===== src/rtl/data_cache.sv =====
// Direct-mapped, write-through, no-write-allocate data cache with a stalling
// request/ack backing-memory port. Define DCACHE_PERF_CNT_EN to add hit/miss counters.
module data_cache #(
    parameter int INDEX_W = 4,
    parameter int TAG_W   = 32 - 2 - INDEX_W
) (
    input  logic        clk_i,
    input  logic        rst_i,
    input  logic        req_i,
    input  logic        we_i,
    input  logic [31:0] addr_i,
    input  logic [31:0] wdata_i,
    output logic [31:0] rdata_o,
    output logic        stall_o,
    output logic        mem_req_o,
    output logic        mem_we_o,
    output logic [31:0] mem_addr_o,
    output logic [31:0] mem_wdata_o,
    input  logic [31:0] mem_rdata_i,
    input  logic        mem_ack_i
`ifdef DCACHE_PERF_CNT_EN
    ,
    output logic [31:0] hit_cnt_o,
    output logic [31:0] miss_cnt_o
`endif
);

    localparam int LINES = 1 << INDEX_W;

    typedef enum logic [1:0] {IDLE, FILL, WRITE} state_e;

    state_e             state_q, state_d;
    logic [LINES-1:0]   valid_q;
    logic [TAG_W-1:0]   tag_q  [LINES];
    logic [31:0]        data_q [LINES];

    logic               mem_req_q, mem_req_d;
    logic               mem_we_q, mem_we_d;
    logic [31:0]        mem_addr_q, mem_addr_d;
    logic [31:0]        mem_wdata_q, mem_wdata_d;

    logic [INDEX_W-1:0] req_idx, lat_idx;
    logic [TAG_W-1:0]   req_tag, lat_tag;
    logic               hit, lat_hit;
    logic               fill_en, wr_upd;
    logic               unused_addr_bits;

    assign req_idx = addr_i[INDEX_W+1:2];
    assign req_tag = addr_i[31:INDEX_W+2];
    // The latched memory address doubles as the line pointer during FILL/WRITE.
    assign lat_idx = mem_addr_q[INDEX_W+1:2];
    assign lat_tag = mem_addr_q[31:INDEX_W+2];
    assign hit     = valid_q[req_idx] && (tag_q[req_idx] == req_tag);
    assign lat_hit = valid_q[lat_idx] && (tag_q[lat_idx] == lat_tag);

    assign unused_addr_bits = ^addr_i[1:0];

    always_comb begin
        // NOTE: every output of this block gets a default first, so no path can infer a latch.
        state_d     = state_q;
        stall_o     = 1'b0;
        rdata_o     = '0;
        mem_req_d   = mem_req_q;
        mem_we_d    = mem_we_q;
        mem_addr_d  = mem_addr_q;
        mem_wdata_d = mem_wdata_q;
        fill_en     = 1'b0;
        wr_upd      = 1'b0;
        unique case (state_q)
            IDLE: begin
                if (req_i) begin
                    if (we_i || !hit) begin
                        stall_o    = 1'b1;
                        mem_req_d  = 1'b1;
                        mem_we_d   = we_i;
                        mem_addr_d = {addr_i[31:2], 2'b00};
                        if (we_i) mem_wdata_d = wdata_i;
                        state_d    = we_i ? WRITE : FILL;
                    end else begin
                        rdata_o = data_q[req_idx];
                    end
                end
            end
            FILL: begin
                if (mem_ack_i) begin
                    rdata_o   = mem_rdata_i;
                    fill_en   = 1'b1;
                    mem_req_d = 1'b0;
                    mem_we_d  = 1'b0;
                    state_d   = IDLE;
                end else begin
                    stall_o = 1'b1;
                end
            end
            WRITE: begin
                if (mem_ack_i) begin
                    wr_upd    = lat_hit;
                    mem_req_d = 1'b0;
                    mem_we_d  = 1'b0;
                    state_d   = IDLE;
                end else begin
                    stall_o = 1'b1;
                end
            end
            default: state_d = IDLE;
        endcase
    end

    // NOTE: sequential state uses non-blocking assignments so every register samples pre-edge values.
    always_ff @(posedge clk_i or negedge rst_i) begin
        if (!rst_i) begin
            state_q     <= IDLE;
            valid_q     <= '0;
            mem_req_q   <= 1'b0;
            mem_we_q    <= 1'b0;
            mem_addr_q  <= '0;
            mem_wdata_q <= '0;
        end else begin
            state_q     <= state_d;
            mem_req_q   <= mem_req_d;
            mem_we_q    <= mem_we_d;
            mem_addr_q  <= mem_addr_d;
            mem_wdata_q <= mem_wdata_d;
            if (fill_en) valid_q[lat_idx] <= 1'b1;
        end
    end

    // NOTE: tag/data arrays are deliberately not reset; the valid bits alone qualify them.
    always_ff @(posedge clk_i) begin
        if (fill_en) begin
            tag_q[lat_idx]  <= lat_tag;
            data_q[lat_idx] <= mem_rdata_i;
        end else if (wr_upd) begin
            data_q[lat_idx] <= mem_wdata_q;
        end
    end

    assign mem_req_o   = mem_req_q;
    assign mem_we_o    = mem_we_q;
    assign mem_addr_o  = mem_addr_q;
    assign mem_wdata_o = mem_wdata_q;

`ifdef DCACHE_PERF_CNT_EN
    logic [31:0] hit_cnt_q, miss_cnt_q;
    logic        read_hit, read_miss;

    assign read_hit  = (state_q == IDLE) && req_i && !we_i && hit;
    assign read_miss = (state_q == IDLE) && req_i && !we_i && !hit;

    // Saturating counters: they stick at all-ones rather than wrapping.
    always_ff @(posedge clk_i or negedge rst_i) begin
        if (!rst_i) begin
            hit_cnt_q  <= '0;
            miss_cnt_q <= '0;
        end else begin
            if (read_hit && (hit_cnt_q != 32'hFFFF_FFFF)) hit_cnt_q <= hit_cnt_q + 32'd1;
            if (read_miss && (miss_cnt_q != 32'hFFFF_FFFF)) miss_cnt_q <= miss_cnt_q + 32'd1;
        end
    end

    assign hit_cnt_o  = hit_cnt_q;
    assign miss_cnt_o = miss_cnt_q;
`endif

endmodule


===== config.mk =====
export PLATFORM = asap7
export DESIGN_NAME = data_cache
export DESIGN_NICKNAME = d
export VERILOG_FILES = /design/src/rtl/data_cache.sv
export SDC_FILE = /design/constraint.sdc
export NUM_CORES = 1
export LEC_CHECK = 0
export BUFFER_PORTS_ARGS = -buffer_cell BUFx4_ASAP7_75t_R
export CAP_MARGIN = 20
export CORE_MARGIN = 1
export CORE_UTILIZATION = 40
export CORNER = BC
export CTS_CLUSTER_DIAMETER = 30
export DETAILED_ROUTE_END_ITERATION = 6
export GPL_TIMING_DRIVEN = 1
export PLACE_DENSITY = 0.6
export SLEW_MARGIN = 25
export SYNTH_ARGS = -nofsm -noshare
export SYNTH_HDL_FRONTEND = slang
export SYNTH_SLANG_ARGS = --single-unit

===== constraint.sdc =====
# times in ps, capacitances in fF
create_clock -name clk_i -period 640 [get_ports clk_i]
set_input_delay 128 -clock clk_i [delete_from_list [all_inputs] [get_ports clk_i]]
set_output_delay 128 -clock clk_i [all_outputs]
set_load 0.5 [all_outputs]

; ---- Word-level counts from Yosys, hierarchy flattened
; Memory sizes are Yosys's and may differ from the RTL's.
; Cells that the tools add are included.
[word_totals]
regBits = 82
latch_bits = 0
mem_bits_rw = 928
romBits = 0
in_bits = 101
out_inout_bits = 99
elab_cells = 68
n_memories = 2
[classes]
n_addsub = 0
n_mul = 0
n_div = 0
magnitude_cmp = 3
n_eq_ne = 7
n_shift = 0
n_mux = 36
bitwise_logic = 2
reduce_logical = 12
[mem_list]
columns = name, depth, word_bits, read_ports, rd_clocked_by_memory_dff, wr, line
row1 = data_q, 16, 32, 1, 0, 1, 35  ; logic [31:0] data_q [LINES];
row2 = tag_q, 16, 26, 2, 0, 1, 34  ; logic [TAG_W-1:0] tag_q [LINES];
[op_table]
columns = op, count
row1 = 2-to-1 mux 32 bit, 4
row2 = case mux 32 bit (2 select lines), 1
row3 = equality test 26 bit, 2
row4 = 2-to-1 mux 1 bit, 20
row5 = bitwise OR 16 bit, 1
row6 = less-than comparator 4 x 5 -> 1 bit (second input constant), 2
row7 = binary-select mux 1 bit (select 4 bit), 2
row8 = 2-to-1 mux 2 bit, 4
row9 = AND reduction 4 bit, 2
row10 = case mux 1 bit (2 select lines), 3
row11 = AND reduction 3 bit, 2
row12 = demux 1 bit (select 4 bit), 1
row13 = >= comparator 4 x 1 -> 1 bit (second input constant), 1
row14 = != test 2 bit (second input constant), 2
row15 = case mux 2 bit (2 select lines), 1
row16 = logical AND 1 bit, 3
row17 = equality test 2 x 1 -> 1 bit (second input constant), 1
row18 = equality test 2 bit (second input constant), 1
row19 = zero test 2 bit, 1
row20 = != test 2 x 1 -> 1 bit (second input constant), 1
row21 = nonzero test 2 bit, 1
row22 = OR reduction 2 bit, 1
row23 = zero test 1 bit, 1
row24 = logical OR 1 bit, 1
row25 = bitwise OR 1 bit, 1

; ---- Depth between registers and ports, before layout
; Gate-level depths: netlist of the first run.
[logic_depth]
depth_word = 9
ltp_mapped = 16
ltp_nobuf = 10

; ---- Worst setup path after synthesis of the first run
; No wires, ideal clock.
[synth_timing]
path_type = in2out
startpoint = input port addr_i[2]
endpoint = output port rdata_o[0]
arrival_time_ps = 427.2
required_time_ps = 512.0
slack_ps = 84.8
path_stages = 13
n_path_buf = 4
cell_sequence = BUFx2 -> BUFx2 -> BUFx2 -> OA211x2 -> OR4x1 -> NAND2x1 -> OA33x2 -> AND3x1 -> AND5x1 -> AND4x1 -> AND2x2 -> BUFx2 -> AO22x1
[synth_via]
elab_chain_cells = 8
word_cells_on_any_way = 11
cone_classes = eq/ne (1) / mux (5) / reduce/logical (3) / memory (2)
[synth_lines]
columns = element, line
row1 = "start, declared", 11  ; input logic [31:0] addr_i,
row2 = memory read (16 x 26 bit) / binary-select mux 1 bit (select 4 bit) (equally long branches), --
row3 = equality test 26 bit / 2-to-1 mux 1 bit (equally long branches), 53  ; assign hit = valid_q[req_idx] && (tag_q[req_idx] == req_tag);
row4 = logical AND 1 bit, 53
row5 = zero test 1 bit, 72  ; if (we_i || !hit) begin
row6 = logical OR 1 bit, 72
row7 = 2-to-1 mux 32 bit (*), 72
row8 = 2-to-1 mux 32 bit (*), 71  ; if (req_i) begin
row9 = case mux 32 bit (2 select lines) (*), 69  ; unique case (state_q)
row10 = "end, declared", 13  ; output logic [31:0] rdata_o,
; Every way passes the cells marked *; elsewhere a longest branch is shown, timed or not. The select of a mux whose other input is x is not followed.

; ---- Worst setup path in the final report of the first run
[layout_timing]
startpoint = input port addr_i[2]
endpoint = output port rdata_o[21]
; Same word-level chain as after synthesis.

==> flow_summary.toml, run 1 <==
[synthesis]
avgSynthCellArea_um2 = 0.122
syn_inst = 6270
yosys_warnings = 1
syn_area_um2 = 765
synth.yosys.seq_area_share_pct = 39.4
yosysUniqueCellTypes = 41
async_flop_share_pct = 8.12
ys.flop_type = "DFFHQNx1"
ys_ff_latch = 1010

[die]
die_area_um2 = 2090
start_util_pct = 40.3
pin_count = 200
die_x_um = 45.7
num_rows = 161
die_h_um = 45.7
core-area_um2 = 1900

[detailed_routing]
top_layer = "M7"
wl_m3_um = 11900
drc = 0
dr.pass1.iters = 5
ant_nets = 0
drtIter0Drc = 1539
wl_um = 23500
wl_m4_um = 2750
routedLengthm2_um = 8390
avgViaCountPerCell = 9.11
avgRoutedWirePerCell_um = 3.56
vias = 60200

[global_route]
grt_pass1_vias = 50200
grt_overflow = 0
grt_pass1_wl_um = 32800
track_usage_pct = 12.9
grt_max_degree = 153

[pwr]
combPwrFrac_pct = 42.3
ir_drop_mv = 5.75
switching_share_pct = 34.2
p_int_mw = 8.39
power_density_nw_per_um2 = 15800
switchingPower_mw = 4.36
clkPwrFrac_pct = 17.8
p_leak_nw = 499
power_frac_seq_pct = 39.9

[worst_setup_path]
path_max_fanout = 71
crit_start = "addr_i[2]"
cp.arrival_ps = 520
worstReg2RegEnd = "data_q[9][20]$_DFFE_PP_"
critPathRequiredTime_ps = 512
critical_path_buf_inv_count = 6
critPathTopFamily = "buffers and inverters"
path_cells = "BUFx10, INVx6, BUFx12f, BUFx3, BUFx3, OA211x2, OR3x1, AND3x1, AO21x1, AO22x1, BUFx4"
reg2reg_from = "mem_addr_o[2]$_DFFE_PN0P_"
rrSetupSlack_ps = 48
end_kind = "output port"
crit_type = "primary input to output port"
cp_slowest_cell = "OA211x2"
r2r_cells = 14
worst_path_largest_cell_delay_ps = 68
cpMostUsedCell = "BUFx3"
critPathLaunchType = "primary input"

[cts]
numCtsBuffers = 55
clkLatencyLatePin_ps = 81
clkTransAtPathRegs_ps = 14
post-cts-setup-buffers = 0
numClockSinks = 1010
clk_path_buf_depth = 3
htreeDepth = 2
clockRootBuffer = "BUFx16f"
tritoncts = "built"
postCtsHoldBufs = 0

[final_layout]
nets = 6258
antennaDiodeCount = 0
finalInstanceArea_um2 = 807
drive_gt1_share_pct = 27.1
layoutNonFillerInstCount = 6604
fillers = 9367
regArea_um2 = 302
multi_input_area_um2 = 377
area_growth_pct = 5.45

[worst_hold_path]
whs_path_depth = 1
hold_end = "valid_q[5]$_DFFE_PN0P_"
min_path_type = "register to register"
min_from = "valid_q[5]$_DFFE_PN0P_"

[timing]
timing.final.ws_setup_ps = -7.69
fin_skew_ps = 13.5
rsz0062_at_grt = "true"
setup_tns_ps = -44.6
fin_crit_sh_pct = 101
slew-limit-headroom_pct = 4.20
finalMaxSlewViolations = 0
fmax_mhz = 1540
period_minus_slack_ps = 648
setup_viol = 24
tightestPinTransition_ps = 307
finalHoldViolCount = 0

[job]
cap_viol_max_count = 0

[placed_design]
gp_congestion = 0.585
place_ws_ps = -0.735
dpl-instance-area_um2 = 772
dp_cells = 6493
dpl.hpwl_um = 13600
port-buffer-count = 195

[outcome]
violations = "setup timing"
outcome = "complete, but fails checks"
==> cell usage in the layout, fill, tap and decap left out, drive strengths merged, types with 9 or more instances in the layout <==
cell type	netlist	routed
AND4	21	21
NOR2	146	146
AND3	85	85
NAND3	9	9
DFFASRHQN	82	82
BUF	621	454
AO32	395	395
NAND2	794	794
OA21	507	507
AO21	436	436
TIEHI	1	82
OAI22	37	37
OA211	562	562
OAI21	12	12
DFFHQN	928	928
OR3	326	326
AO22	166	166
AND5	10	10
OR2	24	24
OR4	47	47
XNOR2	23	23
AND2	58	58
INV	930	944
==> worst register-to-register path: cells and delay by family, from the launching register on <==
family | cells | stage delay, ps
simple gates | 7 | 287
buf+inv | 4 | 141
compound gates | 2 | 84
flops | 1 | 50
xor+xnor | 1 | 20
==> Yosys cell counts (12+ instances only) <==
| master | count | area share (%) |
|---|---|---|
| AND4x1 | 21 | 0.28 |
| OR4x1 | 47 | 0.63 |
| AO32x1 | 395 | 6.0 |
| BUFx3 | 33 | 0.38 |
| OR3x1 | 326 | 3.7 |
| XNOR2x2 | 23 | 0.48 |
| OA21x2 | 507 | 6.8 |
| AO22x1 | 159 | 2.7 |
| OAI21x1 | 12 | 0.18 |
| BUFx2 | 579 | 5.5 |
| AND2x2 | 58 | 0.66 |
| AO21x1 | 436 | 5.0 |
| INVx1 | 928 | 5.3 |
| DFFHQNx1 | 928 | 35 |
| OA211x2 | 562 | 8.6 |
| AND3x1 | 85 | 0.97 |
| OAI22x1 | 37 | 0.71 |
| NAND2x1 | 793 | 9.1 |
| OR2x2 | 24 | 0.27 |
| NOR2x1 | 146 | 1.7 |
| DFFASRHQNx1 | 82 | 4.1 |
==> how the worst max path moves through the flow <==
| stage | slack, ps | cells past startpoint | endpoint |
|---|---|---|---|
| 6_report | -8 | 11 | rdata_o[21] |
| 5_1_grt | -1 | 14 | rdata_o[30] |
| 2_1_floorplan | 85 | 13 | rdata_o[0] |
| 3_3_place_gp | 1 | 14 | rdata_o[30] |
| 3_5_place_dp | -0.7 | 14 | rdata_o[30] |
| 4_1_cts | 0.9 | 14 | rdata_o[30] |
==> cell families (layout without fill, tap and decap cells) <==
kind of cell	count (synthesis)	in the layout	share of synthesized area, %
flops	1010	1010	39.4
other cells	2	84	0.0114
buf+inv	1551	1400	11.4
xor+xnor	28	28	0.587
compound gates	2149	2149	30.8
simple gates	1530	1530	17.8
==> stage by stage <==
step	power (mW)	hold slack, ps	utilization (%)
global route	13.1	42.0	42.5
finish	12.8	41.5	42.5
floorplan	9.67	36.0	-
CTS	12.7	40.6	42.3
detailed placement	10.5	39.7	40.7
global placement	10.4	39.5	40.6
==> flip-flops by register name (all words and copies together), names as in the netlist <==
signal and count:
tag_q 416, valid_q 16, mem_addr_o 30, mem_we_o 1, data_q 512, mem_req_o 1
mem_wdata_o 32, state_q 2
==> layout make-up <==
cell class	count	area share (%)
inverters	930	5.06
well taps	403	1.46
clock inverters	16	0.230
multi-input cells	3707	46.7
repair buffers	369	5.11
flip-flops and latches	1010	37.4
tie cells	84	0.455
clock buffers	85	3.59
==> repair_timing <==
item / in CTS / in global routing
setup endpoints to repair: 1 / 97
cloned: 0 / 0
hold endpoints to repair: 0 / 0
pin swaps: 1 / 2
gates resized for setup: 0 / 9
==> routing by layer <==
layer / vias to the layer above / GRT usage (%)
M1: 21400 / -
M2: 34000 / 30.0
M3: 4463 / 27.9
M4: 354 / 2.61
M5: 8 / 1.73
M6: 6 / 0
M7: - / 0.0473
==> power by group through the flow <==
stage               Combinational (mW)  Sequential [mW]  Clock (mW)
global route                      5.58             5.14        2.34
finish                            5.39             5.09        2.27
global placement                  5.26             5.17           0
floorplan                         4.57             5.10           0
detailed placement                5.30             5.17           0
CTS                               5.31             5.09        2.28
Note: power is estimated with default switching activity, not from simulation.
==> inputs of run 2 (changes only) <==
--- a/config.mk
+++ b/config.mk
@@ -5,6 +5,7 @@
 export SDC_FILE = /design/constraint.sdc
 export NUM_CORES = 1
 export LEC_CHECK = 0
+export ABC_AREA = 1
 export BUFFER_PORTS_ARGS = -buffer_cell BUFx4_ASAP7_75t_R
 export CAP_MARGIN = 20
 export CORE_MARGIN = 1
==> flow_summary.toml, run 2 <==
[outcome]
outcome = "complete, no violations"

[detailed_routing]
dr.pass1.iters = 4
routedLengthm2_um = 10100
wl_m3_um = 13100
avgViaCountPerCell = 8.34
wl_m4_um = 2880
avgRoutedWirePerCell_um = 3.18
vias = 69900
drtIter0Drc = 1093
ant_nets = 0
drc = 0
wl_um = 26600

[final_layout]
post-route-util_pct = 42.1
layout_commonest_cell = "OAI21x1"
regArea_um2 = 302
antennaDiodeCount = 0
layout_common_cells = "OAI21x1, INVx1, NAND2x1"
fillers = 11500
nets = 7991
largest_register = "data_q"
multi_input_area_um2 = 531
area_growth_pct = 4.40
drive_gt1_share_pct = 12.0
largest_reg_flops = 512

[pwr]
ir_drop_mv = 5.74
p_leak_nw = 583
total_power_mw = 14.0
power_density_nw_per_um2 = 14400

[synthesis]
synth.yosys.seq_area_share_pct = 32.2
syn_area_um2 = 936
ys.flop_type = "DFFHQNx1"
yosys-top-cells-area = "DFFHQNx1, OAI21x1, NAND2x1"
yosysUniqueCellTypes = 35
synth_area_leader_cell = "DFFHQNx1"
avgSynthCellArea_um2 = 0.117
yosysMostFrequentCell = "OAI21x1"
yosys_warnings = 1
synthTopCellsByCount = "OAI21x1, INVx1, NAND2x1"
yosys.area.top_type_share_pct = 28.9
syn_inst = 7980
ys_ff_latch = 1010
async_flop_share_pct = 8.12

[cts]
clkTransAtPathRegs_ps = 13
numCtsBuffers = 56
postCtsHoldBufs = 0
post_cts_resized = 0
numClockSinks = 1010
post-cts-setup-buffers = 0
clk_path_buf_depth = 3
tritoncts = "built"
clkLatencyLatePin_ps = 85
clockRootBuffer = "BUFx16f"
htreeDepth = 2

[global_route]
grt_pass1_wl_um = 37900
track_usage_pct = 12.2
grt_overflow = 0
grt_max_degree = 72
grt_pass1_vias = 59700

[worst_setup_path]
critPathRequiredTime_ps = 512
path_cells = "BUFx4, BUFx6f, AOI21x1, OAI21x1, NAND2x1, AOI21x1, NAND2x1, NOR2x1, NAND2x1, NOR2x1, NAND2x1, BUFx3, OR4x1, NAND2x1, BUFx4"
cp.arrival_ps = 512
worst_path_largest_cell_delay_ps = 36
crit_type = "primary input to output port"
critical_path_buf_inv_count = 4
cpMostUsedCell = "NAND2x1"
critPathLaunchType = "primary input"
cp_slowest_cell = "AOI21x1"
critPathTopFamily = "simple AND/OR/NAND/NOR gates"
end_kind = "output port"
path_max_fanout = 66

[die]
num_rows = 178
die_area_um2 = 2540
start_util_pct = 40.3
die_h_um = 50.4
die_x_um = 50.4
pin_count = 200
core-area_um2 = 2320

[timing]
tightestPinTransition_ps = 261
fin_crit_sh_pct = 99.9
setup_tns_ps = 0
finalHoldViolCount = 0
timing.final.ws_setup_ps = 0.357
slew-limit-headroom_pct = 18.5
fin_skew_ps = 16.3
fmax_mhz = 1560
whs_ps = 38.3
finalMaxSlewViolations = 0
rsz0062_at_grt = "false"
setup_viol = 0
period_minus_slack_ps = 640

[placed_design]
place_ws_ps = 19.6
gp_congestion = 0.583
dpl.hpwl_um = 17200
port-buffer-count = 195

[worst_hold_path]
min_path_type = "register to register"

[job]
cap_viol_max_count = 0
## run 2: cell types whose count changed in the layout (fill, tap and decap cells not counted), sizes merged, moves of 256 or more
cell	previous run	this run
OAI21	12	1395
NOR2	146	891
OA211	562	0
AOI21	6	438
OR3	326	0
NAND2	794	1085
AO32	395	128
OA21	507	251
## run 2: stage by stage
stage               cells  instance area (um^2)
floorplan            8062                   940
global placement     8278                   946
detailed placement   8278                   946
CTS                  8381                   977
global route         8381                   977
finish               8381                   977
## run 2: cell families (layout without fill, tap and decap cells)
kind of cell / Yosys count / count (layout) / share of synthesized area (%)
AOI/OAI and AO/OA: 2829 / 2829 / 33.2
xor gates and xnor gates: 10 / 10 / 0.171
buffers and inverters: 1806 / 1679 / 11.1
DFF: 1010 / 1010 / 32.2
other: 2 / 84 / 0.00934
and+or+nand+nor: 2323 / 2323 / 23.3
## run 2: routing by layer
layer,vias to the layer above,part of all wire (%),track usage (%)
M1,25300,-,-
M2,39700,38,29.9
M3,4481,49,25.3
M4,374,11,2.27
M5,0,2.1,1.72
M6,0,0,0
M7,-,0,0
## run 2: layout make-up
type	instances	area share [%]
timing repair buffer	422	4.64
sequential	1010	30.9
tap	446	1.33
clock inverter	15	0.249
clock buffer	88	2.94
multi-input combinational	5162	54.4
inverter	1154	5.23
tie	84	0.376
## run 2: where the power goes
part	total, mW	internal (mW)	leakage, nW	switching [mW]
combinational	6.43	2.42	396	4.01
clock	2.29	1.35	30.5	0.942
sequential	5.31	4.38	156	0.937
total	14.0	8.15	583	5.89
## run 2: path summary, 6_finish.rpt
kind,from,to,slack [ps],cells past startpoint
worst max-delay path,addr_i[4],rdata_o[10],0.4,15
worst min-delay path,mem_req_o$_DFFE_PN0P_,mem_req_o$_DFFE_PN0P_,38,1
worst max register to register,mem_addr_o[2]$_DFFE_PN0P_,data_q[5][4]$_DFFE_PP_,44,16
worst min register to register,mem_req_o$_DFFE_PN0P_,mem_req_o$_DFFE_PN0P_,38,1
max in group asynchronous,rst_i,mem_wdata_o[18]$_DFFE_PN0P_,473,2
min in group asynchronous,rst_i,mem_addr_o[26]$_DFFE_PN0P_,53,1
==> inputs of run 3 (changes only) <==
==> constraint.sdc (replaced) <==
# times in ps, capacitances in fF
create_clock -name clk_i -period 640 [get_ports clk_i]
set_input_delay 0 -clock clk_i [delete_from_list [all_inputs] [get_ports clk_i]]
set_output_delay 0 -clock clk_i [all_outputs]
set_load 0.5 [all_outputs]
==> flow_summary.toml, run 3 (synthesized netlist as in run 2, its figures left out) <==
[cts]
numCtsBuffers = 57
numClockSinks = 1010
clockRootBuffer = "BUFx16f"
tritoncts = "built"
post-cts-setup-buffers = 0
clkTransAtPathRegs_ps = 16
clk_path_buf_depth = 3
clkLatencyLatePin_ps = 85
htreeDepth = 2

[final_layout]
area_growth_pct = 8.23
largest_reg_flops = 512
largest_register = "data_q"
drive_gt1_share_pct = 17.1
nets = 8476
layout_common_cells = "OAI21x1, INVx1, NAND2x1"
antennaDiodeCount = 0
layout_commonest_cell = "OAI21x1"

[die]
die_area_um2 = 2540
pin_count = 200
core-area_um2 = 2320
die_x_um = 50.4
start_util_pct = 40.3
die_h_um = 50.4
num_rows = 178

[timing]
tightestPinTransition_ps = 284
fmax_mhz = 1710
finalHoldViolCount = 0
timing.final.ws_setup_ps = 56.2
setup_tns_ps = 0
fin_crit_sh_pct = 91.2
period_minus_slack_ps = 584
setup_viol = 0
fin_skew_ps = 15.0
finalMaxSlewViolations = 0
slew-limit-headroom_pct = 11.3
rsz0062_at_grt = "false"

[placed_design]
gp_congestion = 0.577
place_ws_ps = 115
dpl.hpwl_um = 16500
port-buffer-count = 195

[pwr]
power_density_nw_per_um2 = 14100
power_frac_seq_pct = 37.3
switching_share_pct = 41.6
ir_drop_mv = 5.19
p_leak_nw = 607
switchingPower_mw = 5.95
clkPwrFrac_pct = 16.5
p_int_mw = 8.34
combPwrFrac_pct = 46.3

[detailed_routing]
wl_um = 27400
avgViaCountPerCell = 8.16
dr.pass1.iters = 6
drc = 0
ant_nets = 0
vias = 72400
avgRoutedWirePerCell_um = 3.09
drtIter0Drc = 1085

[worst_setup_path]
cp.arrival_ps = 643
critPathRequiredTime_ps = 700
crit_type = "register to register"
end_kind = "register"
critPathLaunchType = "register"
path_max_fanout = 32

[job]
cap_viol_max_count = 0

[outcome]
outcome = "complete, no violations"

[global_route]
grt_pass1_wl_um = 39200
grt_pass1_vias = 62600
grt_max_degree = 102
grt_overflow = 0
track_usage_pct = 12.6

[worst_hold_path]
min_path_type = "primary input to register"
## run 3: metrics by stage
| step | cell area (um^2) | total power, mW | hold slack [ps] | util [%] | cells |
|---|---|---|---|---|---|
| floorplan | 940 | 10.8 | -16.9 | - | 8062 |
| global placement | 940 | 11.7 | 16.4 | 40.5 | 8218 |
| detailed placement | 940 | 11.8 | 15.6 | 40.5 | 8220 |
| CTS | 1010 | 14.2 | 0.0153 | 43.6 | 8863 |
| global route | 1010 | 14.7 | 9.39 | 43.6 | 8868 |
| finish | 1010 | 14.3 | 13.7 | 43.6 | 8868 |
## run 3: worst max-delay path: stages (launching register included)
cell         delay, ps
DFFASRHQNx1         58
BUFx6f              28
NAND2x2             73
BUFx6f              32
NOR2x1              16
INVx1               10
NAND2x1              8
NOR2x1              10
NOR2x1              13
NAND3x1             17
NAND2x1             11
NOR2x1              10
NAND2x1              8
NOR2x1              13
NAND2x2             13
BUFx6f              19
NOR3x1              40
NOR2x2              43
OAI21x1             21
## run 3: worst paths after layout
check,startpoint,cells after the start,endpoint,slack [ps]
max reg2reg,mem_addr_o[2]$_DFFE_PN0P_,18,data_q[9][5]$_DFFE_PP_,56
min in group asynchronous,rst_i,7,mem_addr_o[12]$_DFFE_PN0P_,14
min reg2reg,mem_we_o$_DFFE_PN0P_,1,mem_we_o$_DFFE_PN0P_,39
max,mem_addr_o[2]$_DFFE_PN0P_,18,data_q[9][5]$_DFFE_PP_,56
min,mem_rdata_i[2],7,data_q[4][2]$_DFFE_PP_,14
max in group asynchronous,rst_i,8,mem_wdata_o[15]$_DFFE_PN0P_,460
## run 3: per-layer routing
| layer | global-route usage [%] | vias up | wire [um] |
|---|---|---|---|
| M7 | 0.0195 | - | 4 |
| M6 | 0.0433 | 2 | 10 |
| M5 | 2.07 | 6 | 683 |
| M4 | 2.22 | 432 | 2960 |
| M3 | 26.3 | 4703 | 13500 |
| M2 | 30.4 | 40900 | 10300 |
| M1 | - | 26300 | - |
## run 3: area by class of cell
type | instances | area (um^2)
multi-input cells | 5162 | 531
repair buffers | 906 | 80.5
tie cells | 84 | 3.67
flip-flops and latches | 1010 | 302
well taps | 446 | 13.0
clock buffers | 86 | 29.7
fillers | 11400 | 1310
clock inverters | 20 | 2.46
inverters | 1154 | 50.8
## run 3: power by group through the flow
stage	clock network [mW]	registers [mW]	logic [mW]
final	2.35	5.33	6.61
after detailed placement	0	5.42	6.36
after global routing	2.43	5.39	6.89
after global placement	0	5.41	6.31
after floorplan	0	5.17	5.66
after CTS	2.36	5.33	6.54
## run 3: repair_timing
action,in CTS,in global routing
hold buffers,537,0
resized for setup,0,0
hold endpoints to repair,621,0
